**config.mk**
```make
export PLATFORM = ihp-sg13g2
export DESIGN_NAME = ble_rx_sequencer_flat
export DESIGN_NICKNAME = d
export VERILOG_FILES = /design/src/rtl/ble_rx_sequencer_pkg.sv /design/src/rtl/ble_rx_sequencer_if.sv /design/src/rtl/ble_rx_sequencer_aa_correlator.sv /design/src/rtl/ble_rx_sequencer.sv /design/src/flat_wrapper.sv
export SDC_FILE = /design/constraint.sdc
export NUM_CORES = 1
export LEC_CHECK = 0
export BUFFER_PORTS_ARGS = -buffer_cell sg13g2_buf_2
export CORE_MARGIN = 30
export CORE_UTILIZATION = 50
export DETAILED_ROUTE_END_ITERATION = 10
export PLACE_DENSITY = 0.68
export SETUP_SLACK_MARGIN = 0.02
export SYNTH_ARGS = -nofsm -noshare
export SYNTH_HDL_FRONTEND = slang
export SYNTH_SLANG_ARGS = --single-unit
```
**constraint.sdc**
```tcl
create_clock -name clk -period 4.5 [get_ports clk]
set_input_delay 0.9 -clock clk [delete_from_list [all_inputs] [get_ports clk]]
set_output_delay 0.9 -clock clk [all_outputs]
set_load 0.1 [all_outputs]
```
**src/rtl/ble_rx_sequencer_pkg.sv**
```systemverilog
// Shared types and constants for the BLE receive packet sequencer.
package ble_rx_pkg;

   typedef enum logic [2:0] {
      ST_IDLE      = 3'd0,
      ST_SEARCH    = 3'd1,
      ST_AA_SEARCH = 3'd2,
      ST_HEADER    = 3'd3,
      ST_PAYLOAD   = 3'd4
   } rx_state_e;

   localparam logic [31:0] BLE_ADV_ACCESS_ADDR = 32'h8E89_BED6;
   localparam int          CRC_BYTES           = 3;
   localparam int          HEADER_BITS         = 16;
   localparam int          LEN_BIT_LSB         = 8;
   // (37 + 3) * 8 = 320 framed payload bits is the largest count to hold
   localparam int          REM_BITS_W          = 9;
   localparam int          SYM_CNT_W           = 8;

   function automatic int popcount32(input logic [31:0] v);
      int cnt;
      cnt = 0;
      for (int i = 0; i < 32; i++) begin
         cnt += int'(v[i]);
      end
      return cnt;
   endfunction

endpackage

```
**src/rtl/ble_rx_sequencer_if.sv**
```systemverilog
// Receive-side signal bundle between the demod/clock-recovery front end and the sequencer.
interface ble_rx_sequencer_if;

   logic       rx_enable;
   logic       preamble_detected;
   logic       symbol_clk;
   logic       demod_bit;
   logic       cr_preamble_detected;
   logic       bit_out;
   logic       bit_valid;
   logic       aa_match;
   logic       packet_done;
   logic       packet_abort;
   logic [7:0] pdu_length;
   logic       packet_active;
   logic [2:0] state_o;

   modport master (
      output rx_enable,
      output preamble_detected,
      output symbol_clk,
      output demod_bit,
      input  cr_preamble_detected,
      input  bit_out,
      input  bit_valid,
      input  aa_match,
      input  packet_done,
      input  packet_abort,
      input  pdu_length,
      input  packet_active,
      input  state_o
   );

   modport slave (
      input  rx_enable,
      input  preamble_detected,
      input  symbol_clk,
      input  demod_bit,
      output cr_preamble_detected,
      output bit_out,
      output bit_valid,
      output aa_match,
      output packet_done,
      output packet_abort,
      output pdu_length,
      output packet_active,
      output state_o
   );

endinterface

```
**src/rtl/ble_rx_sequencer_aa_correlator.sv**
```systemverilog
// Access-address correlator: LSB-first shift register with a Hamming-distance threshold.
module aa_correlator
   import ble_rx_pkg::*;
#(
   parameter logic [31:0] ACCESS_ADDR = BLE_ADV_ACCESS_ADDR,
   parameter int          AA_MAX_ERR  = 1
) (
   input  logic clk,
   input  logic reset,
   input  logic en,
   input  logic clear,
   input  logic shift,
   input  logic shift_bit,
   output logic match
);

   logic [31:0] aa_sr;
   logic [31:0] aa_sr_next;

   always_comb begin
      aa_sr_next = {shift_bit, aa_sr[31:1]};
   end

   always_ff @(posedge clk) begin
      if (reset) begin
         aa_sr <= '0;
      end else if (en) begin
         if (clear) begin
            aa_sr <= '0;
         end else if (shift) begin
            aa_sr <= aa_sr_next;
         end
      end
   end

   // Scored on the post-shift value so the sequencer can accept on the same symbol event.
   assign match = (popcount32(aa_sr_next ^ ACCESS_ADDR) <= AA_MAX_ERR);

endmodule

```
**src/rtl/ble_rx_sequencer.sv**
```systemverilog
// BLE receive packet sequencer: preamble gating, access-address search and header/payload framing.
module ble_rx_sequencer
   import ble_rx_pkg::*;
#(
   parameter logic [31:0] ACCESS_ADDR      = BLE_ADV_ACCESS_ADDR,
   parameter int          AA_MAX_ERR       = 1,
   parameter int          SYNC_TIMEOUT_SYM = 40,
   parameter int          MAX_PDU_BYTES    = 37,
   parameter int          CRC_BYTES        = ble_rx_pkg::CRC_BYTES
) (
   input logic               clk,
   input logic               reset,
   input logic               en,
   ble_rx_sequencer_if.slave rx
);

   rx_state_e              state;
   logic [SYM_CNT_W-1:0]   sym_cnt;
   logic [SYM_CNT_W-1:0]   sym_cnt_inc;
   logic [3:0]             bit_cnt;
   logic [7:0]             len_sr;
   logic [7:0]             len_next;
   logic [REM_BITS_W-1:0]  rem_bits;
   logic [REM_BITS_W-1:0]  rem_load;

   logic                   corr_clear;
   logic                   corr_shift;
   logic                   corr_match;
   logic                   aa_ready;
   logic                   timeout_hit;
   logic                   len_too_long;
   logic                   in_frame;

   logic                   cr_pulse_q;
   logic                   bit_out_q;
   logic                   bit_valid_q;
   logic                   aa_match_q;
   logic                   done_q;
   logic                   abort_q;
   logic [7:0]             pdu_len_q;
   logic                   active_q;

   // NOTE: every signal assigned in always_comb gets a value on every path, so no latch is inferred.
   always_comb begin
      corr_clear   = (state == ST_SEARCH) && rx.rx_enable && rx.preamble_detected;
      corr_shift   = (state == ST_AA_SEARCH) && rx.rx_enable && rx.symbol_clk;
      sym_cnt_inc  = (sym_cnt == '1) ? sym_cnt : sym_cnt + SYM_CNT_W'(1);
      aa_ready     = (sym_cnt_inc >= SYM_CNT_W'(32));
      timeout_hit  = (sym_cnt_inc == SYM_CNT_W'(SYNC_TIMEOUT_SYM));
      len_next     = {rx.demod_bit, len_sr[7:1]};
      len_too_long = (int'(len_next) > MAX_PDU_BYTES);
      rem_load     = REM_BITS_W'((int'(len_next) + CRC_BYTES) * 8);
      in_frame     = (state == ST_AA_SEARCH) || (state == ST_HEADER) || (state == ST_PAYLOAD);
   end

   aa_correlator #(
      .ACCESS_ADDR (ACCESS_ADDR),
      .AA_MAX_ERR  (AA_MAX_ERR)
   ) u_aa_correlator (
      .clk       (clk),
      .reset     (reset),
      .en        (en),
      .clear     (corr_clear),
      .shift     (corr_shift),
      .shift_bit (rx.demod_bit),
      .match     (corr_match)
   );

   // NOTE: sequential state uses non-blocking assignments so every branch sees pre-edge values.
   always_ff @(posedge clk) begin
      if (reset) begin
         state       <= ST_IDLE;
         sym_cnt     <= '0;
         bit_cnt     <= '0;
         len_sr      <= '0;
         rem_bits    <= '0;
         cr_pulse_q  <= 1'b0;
         bit_out_q   <= 1'b0;
         bit_valid_q <= 1'b0;
         aa_match_q  <= 1'b0;
         done_q      <= 1'b0;
         abort_q     <= 1'b0;
         pdu_len_q   <= '0;
         active_q    <= 1'b0;
      end else if (en) begin
         cr_pulse_q  <= 1'b0;
         bit_valid_q <= 1'b0;
         aa_match_q  <= 1'b0;
         done_q      <= 1'b0;
         abort_q     <= 1'b0;

         // Losing rx_enable outranks every in-flight event, including the final CRC bit.
         if ((state != ST_IDLE) && !rx.rx_enable) begin
            state    <= ST_IDLE;
            active_q <= 1'b0;
            abort_q  <= in_frame;
         end else begin
            case (state)
               ST_IDLE: begin
                  if (rx.rx_enable) state <= ST_SEARCH;
               end

               ST_SEARCH: begin
                  if (rx.preamble_detected) begin
                     cr_pulse_q <= 1'b1;
                     sym_cnt    <= '0;
                     state      <= ST_AA_SEARCH;
                  end
               end

               ST_AA_SEARCH: begin
                  if (rx.symbol_clk) begin
                     sym_cnt <= sym_cnt_inc;
                     if (aa_ready && corr_match) begin
                        aa_match_q <= 1'b1;
                        bit_cnt    <= '0;
                        len_sr     <= '0;
                        active_q   <= 1'b1;
                        state      <= ST_HEADER;
                     end else if (timeout_hit) begin
                        abort_q <= 1'b1;
                        state   <= ST_SEARCH;
                     end
                  end
               end

               ST_HEADER: begin
                  if (rx.symbol_clk) begin
                     bit_out_q   <= rx.demod_bit;
                     bit_valid_q <= 1'b1;
                     bit_cnt     <= bit_cnt + 4'd1;
                     if (bit_cnt >= 4'(LEN_BIT_LSB)) len_sr <= len_next;
                     if (bit_cnt == 4'(HEADER_BITS - 1)) begin
                        pdu_len_q <= len_next;
                        if (len_too_long) begin
                           abort_q  <= 1'b1;
                           active_q <= 1'b0;
                           state    <= ST_SEARCH;
                        end else begin
                           rem_bits <= rem_load;
                           state    <= ST_PAYLOAD;
                        end
                     end
                  end
               end

               ST_PAYLOAD: begin
                  if (rx.symbol_clk) begin
                     bit_out_q   <= rx.demod_bit;
                     bit_valid_q <= 1'b1;
                     rem_bits    <= rem_bits - REM_BITS_W'(1);
                     if (rem_bits == REM_BITS_W'(1)) begin
                        done_q   <= 1'b1;
                        active_q <= 1'b0;
                        state    <= rx.rx_enable ? ST_SEARCH : ST_IDLE;
                     end
                  end
               end

               default: begin
                  active_q <= 1'b0;
                  state    <= ST_IDLE;
               end
            endcase
         end
      end
   end

   assign rx.cr_preamble_detected = cr_pulse_q;
   assign rx.bit_out              = bit_out_q;
   assign rx.bit_valid            = bit_valid_q;
   assign rx.aa_match             = aa_match_q;
   assign rx.packet_done          = done_q;
   assign rx.packet_abort         = abort_q;
   assign rx.pdu_length           = pdu_len_q;
   assign rx.packet_active        = active_q;
   assign rx.state_o              = state;

endmodule

```
**src/flat_wrapper.sv**
```systemverilog
// flat-port wrapper written by rule: the top's interface ports become plain ports
module ble_rx_sequencer_flat import ble_rx_pkg::*;
#(
   parameter logic [31:0] ACCESS_ADDR      = BLE_ADV_ACCESS_ADDR,
   parameter int          AA_MAX_ERR       = 1,
   parameter int          SYNC_TIMEOUT_SYM = 40,
   parameter int          MAX_PDU_BYTES    = 37,
   parameter int          CRC_BYTES        = ble_rx_pkg::CRC_BYTES
)
  (clk, reset, en, rx_rx_enable, rx_preamble_detected, rx_symbol_clk, rx_demod_bit, rx_cr_preamble_detected, rx_bit_out, rx_bit_valid, rx_aa_match, rx_packet_done, rx_packet_abort, rx_pdu_length, rx_packet_active, rx_state_o);
  ble_rx_sequencer_if rx_i ();
  input logic clk;
  input logic reset;
  input logic en;
  input wire logic [$bits(rx_i.rx_enable)-1:0] rx_rx_enable;
  input wire logic [$bits(rx_i.preamble_detected)-1:0] rx_preamble_detected;
  input wire logic [$bits(rx_i.symbol_clk)-1:0] rx_symbol_clk;
  input wire logic [$bits(rx_i.demod_bit)-1:0] rx_demod_bit;
  output wire logic [$bits(rx_i.cr_preamble_detected)-1:0] rx_cr_preamble_detected;
  output wire logic [$bits(rx_i.bit_out)-1:0] rx_bit_out;
  output wire logic [$bits(rx_i.bit_valid)-1:0] rx_bit_valid;
  output wire logic [$bits(rx_i.aa_match)-1:0] rx_aa_match;
  output wire logic [$bits(rx_i.packet_done)-1:0] rx_packet_done;
  output wire logic [$bits(rx_i.packet_abort)-1:0] rx_packet_abort;
  output wire logic [$bits(rx_i.pdu_length)-1:0] rx_pdu_length;
  output wire logic [$bits(rx_i.packet_active)-1:0] rx_packet_active;
  output wire logic [$bits(rx_i.state_o)-1:0] rx_state_o;
  assign rx_i.rx_enable = rx_rx_enable;
  assign rx_i.preamble_detected = rx_preamble_detected;
  assign rx_i.symbol_clk = rx_symbol_clk;
  assign rx_i.demod_bit = rx_demod_bit;
  assign rx_cr_preamble_detected = rx_i.cr_preamble_detected;
  assign rx_bit_out = rx_i.bit_out;
  assign rx_bit_valid = rx_i.bit_valid;
  assign rx_aa_match = rx_i.aa_match;
  assign rx_packet_done = rx_i.packet_done;
  assign rx_packet_abort = rx_i.packet_abort;
  assign rx_pdu_length = rx_i.pdu_length;
  assign rx_packet_active = rx_i.packet_active;
  assign rx_state_o = rx_i.state_o;
  ble_rx_sequencer #(.ACCESS_ADDR(ACCESS_ADDR), .AA_MAX_ERR(AA_MAX_ERR), .SYNC_TIMEOUT_SYM(SYNC_TIMEOUT_SYM), .MAX_PDU_BYTES(MAX_PDU_BYTES), .CRC_BYTES(CRC_BYTES)) u_core (.clk(clk), .reset(reset), .en(en), .rx(rx_i));
endmodule
```
-- Word-level counts from Yosys, hierarchy flattened
Cells that the tools add are included.
- register bits: 79
- input port bits: 7
- memories: 0
- bits in latches: 0
- RAM bits: 0
- output and inout port bits: 18
- bits in read-only memories: 0
- shifts and indexed selects: 0
- bitwise logic cells: 2
- multipliers: 0
- $add $sub $neg: 35
- mux-type cells: 64
- reductions and logical operators: 26
- equality and inequality tests: 27
- div/mod/pow operators: 0
- magnitude comparators: 4
- operator list (operator ; count):
    $mux W32 ; 2
    $mux W8 ; 7
    $mux W9 ; 4
    $mux W3 ; 11
    $add A31 B1 Y32 ; 1
    $le A32 B2 Y1 const B ; 1
    $pmux W8 S2 ; 2
    $add A30 B1 Y31 ; 1
    $add A29 B1 Y30 ; 1
    $mux W1 ; 30
    $add A28 B1 Y29 ; 1
    $add A27 B1 Y28 ; 1
    $add A26 B1 Y27 ; 1
    $add A25 B1 Y26 ; 1
    $add A24 B1 Y25 ; 1
    $add A23 B1 Y24 ; 1
    $add A22 B1 Y23 ; 1
    $add A21 B1 Y22 ; 1
    $add A20 B1 Y21 ; 1
    $ne A3 B3 Y1 const B ; 7
    $add A19 B1 Y20 ; 1
    $add A18 B1 Y19 ; 1
    $add A17 B1 Y18 ; 1
    $not A18 Y18 ; 1
    other kinds (54) ; 78

-- Depth between registers and ports, before layout
- depth after elaboration: 38
- gate-level depth with buffers: 11
- gate-level depth less buffers: 9

-- Hierarchy
A second synthesis with hierarchy kept.
- cells, all modules: 770
- area total of the unflattened synthesis: 10457.6 sq um
- by module, submodules not included (module ; area each (sq um) ; seq. area each (sq um) ; cells an instance ; instances):
    aa_correlator ; 5541.0 ; 1518.7 ; 433 ; 1
    ble_rx_sequencer ; 4916.6 ; 2253.5 ; 337 ; 1

-- Worst setup path before layout
OpenSTA, ideal clock, no wires.
- path kind: input -> register
- from: input port rx_demod_bit
- to: register u_core.active_q (netlist: u_core.rx.packet_active)
- setup time: 0.139 ns
- data arrival time: 2.297 ns
- buffers on the path: 1
- required time: 4.361 ns
- slack: 2.064 ns
- cell stages on the path: 10
- path through: buf_1 > xnor2_1 > xnor2_1 > xnor2_1 > xor2_1 > or3_2 > mux2_2 > a22oi_1 > nand3_1 > a221oi_1
- cells in the longest elaborated chain, start to end: 6
- elaborated cells between the ends (all ways): 8
- ends and longest elaborated chain (what ; RTL line ; text):
    start: declaration ; flat_wrapper.sv:18 ; input wire logic [$bits(rx_i.demod_bit)-1:0] rx_demod_bit;
    $not A18 Y18 (no line) ; -- ;
    $add A31 B1 Y32 ; ble_rx_sequencer_pkg.sv:24 ; cnt += int'(v[i]);
    $le A32 B2 Y1 ; ble_rx_sequencer_aa_correlator.sv:37 ; assign match = (popcount32(aa_sr_next ^ ACCESS_ADDR) <= AA_MAX_ERR);
    $logic_and A1 B1 Y1 ; ble_rx_sequencer.sv:114 ; if (aa_ready && corr_match) begin
    $ne A3 B3 Y1 (no line) ; -- ;
    $reduce_and A9 Y1 (no line) * ; -- ;
    end signal: assignment ; ble_rx_sequencer.sv:118 ; active_q <= 1'b1;
    end signal: assignment ; ble_rx_sequencer.sv:137 ; active_q <= 1'b0;
    end signal: assignment ; ble_rx_sequencer.sv:154 ; active_q <= 1'b0;
    end: declaration ; ble_rx_sequencer.sv:41 ; logic active_q;
Every way passes the cells marked *; elsewhere a longest branch is shown, timed or not.
A chain may end at the register's enable or synchronous reset.

-- Worst setup path after layout
- from: register u_core.u_aa_correlator.aa_sr[17]
- to: register u_core.len_sr[1]
- cells in the longest elaborated chain, start to end: 21
- ends and longest elaborated chain (what ; RTL line ; text):
    start: declaration ; ble_rx_sequencer_aa_correlator.sv:17 ; logic [31:0] aa_sr;
    start signal: assignment ; ble_rx_sequencer_aa_correlator.sv:31 ; aa_sr <= aa_sr_next;
    $not A18 Y18 (no line) ; -- ;
    $add A16 B1 Y17 ; ble_rx_sequencer_pkg.sv:24 ;
    $add A17 B1 Y18 ; ble_rx_sequencer_pkg.sv:24 ;
    $add A18 B1 Y19 ; ble_rx_sequencer_pkg.sv:24 ;
    $add A19 B1 Y20 ; ble_rx_sequencer_pkg.sv:24 ;
    $add A20 B1 Y21 ; ble_rx_sequencer_pkg.sv:24 ;
    $add A21 B1 Y22 ; ble_rx_sequencer_pkg.sv:24 ;
    $add A22 B1 Y23 ; ble_rx_sequencer_pkg.sv:24 ;
    [5 not listed] ; -- ;
    $add A28 B1 Y29 ; ble_rx_sequencer_pkg.sv:24 ;
    $add A29 B1 Y30 ; ble_rx_sequencer_pkg.sv:24 ;
    $add A30 B1 Y31 ; ble_rx_sequencer_pkg.sv:24 ;
    $add A31 B1 Y32 ; ble_rx_sequencer_pkg.sv:24 ;
    $le A32 B2 Y1 ; ble_rx_sequencer_aa_correlator.sv:37 ;
    $logic_and A1 B1 Y1 ; ble_rx_sequencer.sv:114 ;
    $ne A2 B2 Y1 (no line) ; -- ;
    $reduce_and A7 Y1 (no line) ; -- ;
    end signal: assignment ; ble_rx_sequencer.sv:132 ; if (bit_cnt >= 4'(LEN_BIT_LSB)) len_sr <= len_next;
    end: declaration ; ble_rx_sequencer.sv:21 ; logic [7:0] len_sr;
No other way between the ends.

==> flow_summary.json <==
{
  "cts_root_buf": "buf_4",
  "hold_buffers": 0,
  "regToRegEndpoint": "u_core.len_sr[1]",
  "critPathRequiredTime_ns": 4.72,
  "metal3_length_um": 6550,
  "switching_power_uw": 220,
  "first_pass_iters": 4,
  "netlist_area_um2": 9020,
  "vdd_drop_max_uv": 1210,
  "postRouteWirelength_um": 16600,
  "fmax_ghz": 0.418,
  "crit_top_cell": "xnor2_1",
  "cp_slowest_stage_delay_ns": 0.30,
  "slew_viol_final": 0,
  "nets": 738,
  "rsz0062_at_grt": "no",
  "ys_ff_latch": 77,
  "area_delta_synth_final_pct": 10.2,
  "vias": 4518,
  "violations": "fanout limit",
  "grt.total_usage_pct": 6.16,
  "grt_pass1_vias": 4395,
  "fp.dieW_um": 194,
  "htree_num_levels": 4,
  "cp_max_fo": 8,
  "fin_worst_skew_ns": 0.00524,
  "path_clk_slew_ns": 0.04,
  "status": "finished, violations left",
  "r2r_slack_ns": 2.11,
  "crit_type": "reg -> reg",
  "ios": 25,
  "final_antenna_net_count": 0,
  "arrival_ns": 2.61,
  "internal_power_mw": 1.21,
  "setup_viol": 0,
  "routabilityCongestion": 0.483,
  "detail_route.wl_per_cell_um": 22.7,
  "synth_seq_area_share_pct": 41.8,
  "fillers": 1011,
  "cp-end-kind": "register",
  "synth_ff_type": "dfrbpq_1",
  "drive_above_1_share_pct": 6.42,
  "coreArea_um2": 17700,
  "fin_util_pct": 56.1,
  "swShare_pct": 15.4,
  "cts_resized": 0,
  "grt_max_degree": 17,
  "rr_startpoint": "u_core.u_aa_correlator.aa_sr[17]",
  "place_hpwl_um": 13000,
  "start_kind": "register",
  "maxCapViolCount": 0,
  "post-route-drc-count": 0,
  "drv_fanout": 1,
  "avgSynthCellArea_um2": 14.2,
  "power_density_nw_per_um2": 144,
  "worstSetupEndpoint": "u_core.len_sr[1]",
  "grt-ovfl-total": 0,
  "clkPwrFrac_pct": 31.9,
  "slowest_stage": "xnor2_1",
  "worstPathCellList": "xnor2_1 -> xnor2_1 -> xnor2_1 -> mux2_2 -> nand4_1 -> or4_1 -> nor4_1 -> and4_1 -> buf_1 -> o21ai_1",
  "avgViaCountPerCell": 6.17,
  "rows": 35,
  "post-route-min-period_ns": 2.39,
  "ys_warn_count": 1,
  "min_path_type": "reg -> reg",
  "netlist_instances": 636,
  "power_frac_seq_pct": 65.0,
  "tightest_slew_ns": 0.539,
  "n_antenna_cell": 0,
  "synth_cell_types": 35,
  "clk_path_buf_depth": 2,
  "numCtsBuffers": 17,
  "clk_latency_ns": 0.34,
  "die_area_um2": 37800,
  "wl_metal4_um": 843,
  "tap_cells": 0,
  "hold_viol_final": 0,
  "holdWs_ns": 0.296,
  "portBuffers": 24,
  "antenna_found_initial": 0,
  "grt_pass1_wl_um": 27100,
  "postCtsSetupBuffers": 0,
  "finalSetupTns_ns": 0,
  "initial_core_util_pct": 50.9,
  "numClockSinks": 77,
  "p_leak_nw": 520,
  "period_share_pct": 53.2,
  "drt-metal2-wl_um": 9240,
  "rr_worst_depth": 10,
  "relSlewSlack_pct": 78.5,
  "drt_iter0_drc": 239,
  "cts_tree": "built",
  "pwr-share-comb_pct": 3.1,
  "startpoint": "u_core.u_aa_correlator.aa_sr[17]",
  "dieHeight_um": 194
}
## synth_stat cells (2+ instances only)
master	instances	area share, %
a21o_1	13	1.8
a21oi_1	73	7.3
a221oi_1	8	1.3
a22oi_1	16	1.9
and2_1	11	1.1
and3_1	9	1.3
and4_1	3	0.48
buf_1	54	4.3
buf_2	3	0.30
buf_8	2	0.52
dfrbpq_1	77	42
inv_1	21	1.3
mux2_2	3	0.66
nand2_1	95	7.6
nand2b_1	11	1.1
nand3_1	46	4.6
nand3b_1	8	1.1
nand4_1	9	1.1
nor2_1	41	3.3
nor2b_1	8	0.80
nor3_1	14	1.4
nor4_1	13	1.6
o21ai_1	43	4.3
or2_1	6	0.60
or4_1	3	0.48
xnor2_1	26	4.2
xor2_1	12	1.9
## worst min-delay path by stage
stage               slack [ns]                      end  cells after the start               startpoint
floorplan                 0.28       u_core.rem_bits[5]                      2       u_core.rem_bits[5]
global placement          0.29    u_core.rx.packet_done                      2    u_core.rx.packet_done
detailed placement        0.29  u_core.rx.pdu_length[6]                      2  u_core.rx.pdu_length[6]
CTS                       0.30  u_core.rx.pdu_length[4]                      2  u_core.rx.pdu_length[4]
global route              0.32  u_core.rx.pdu_length[5]                      2  u_core.rx.pdu_length[5]
finish                    0.30  u_core.rx.pdu_length[6]                      2  u_core.rx.pdu_length[6]
## metal layers
layer | share of wire [%] | GRT usage [%] | vias up
Metal5 | 0 | 0 | -
Metal3 | 39 | 8.94 | 161
Metal2 | 56 | 16.4 | 1995
Metal1 | - | - | 2362
Metal4 | 5.1 | 0.228 | 0
## sequential cells by signal, indices dropped and copies added, names as in the netlist, 3 cells and up
name / flops
u_core.rem_bits: 9
u_core.bit_cnt: 4
u_core.u_aa_correlator.aa_sr: 31
u_core.len_sr: 7
u_core.sym_cnt: 8
u_core.rx.pdu_length: 8
u_core.rx.state_o: 3
## through the flow
stage	cells	area, µm²	power [mW]	setup slack (ns)
after floorplan	712	9570	0.971	2.06
after global placement	712	9530	0.980	1.81
after detailed placement	712	9530	0.980	1.78
after CTS	732	9940	1.44	2.13
after global routing	732	9940	1.47	1.98
final	732	9940	1.43	2.11
## critical path, delay by kind of cell, from the launching register on
family	cells	cell delay (ns)
compound gates	1	0.11
buf+inv	1	0.20
simple gates	4	0.85
xor+xnor	3	0.68
mux	1	0.18
flops	1	0.26
## kinds of logic (layout without fill, tap and decap cells)
group	Yosys count	in the layout	share of synthesized area, %
AND/OR/NAND/NOR	281	281	27.3
AO/OA/AOI/OAI	153	153	16.7
buffers and inverters	82	102	7.10
flip-flops	77	77	41.8
XOR/XNOR	38	38	6.12
multiplexers	4	4	0.865
other	1	77	0.0805
## power by group through the flow
stage	combinational (mW)	clock, mW	sequential [mW]
2_1_floorplan	0.0279	0	0.943
3_3_place_gp	0.0417	0	0.938
3_5_place_dp	0.0424	0	0.938
4_1_cts	0.0425	0.468	0.928
5_1_grt	0.0485	0.495	0.927
6_report	0.0437	0.456	0.928
## area by class of cell
type | instances | area (µm²) | share of cell area, %
flip-flops and latches | 77 | 3770 | 38.0
tie cells | 77 | 559 | 5.62
clock inverters | 3 | 16.3 | 0.164
repair buffers | 61 | 486 | 4.89
multi-input cells | 476 | 4600 | 46.3
inverters | 21 | 114 | 1.15
clock buffers | 17 | 392 | 3.94
## placed cells by master (no fill, tap or decap)
master	count
a21oi_1	73
nand2b_1	11
or3_1	1
and4_1	3
or2_2	1
nor2_1	41
mux2_2	3
a22oi_1	16
xor2_1	12
xnor2_1	26
mux2_1	1
o21ai_1	43
nand2_1	95
a221oi_1	8
nor4_1	13
buf_4	1
or3_2	1
or2_1	6
buf_1	37
nor2b_1	8
or4_1	3
dfrbpq_1	77
tiehi	77
nand3_1	46
nand4_1	9
buf_2	24
inv_1	24
nor3_1	14
a21o_1	13
nor4_2	1
nand3b_1	8
and2_1	11
and3_1	9
buf_8	16
Note: power is estimated with default switching activity, not from simulation.
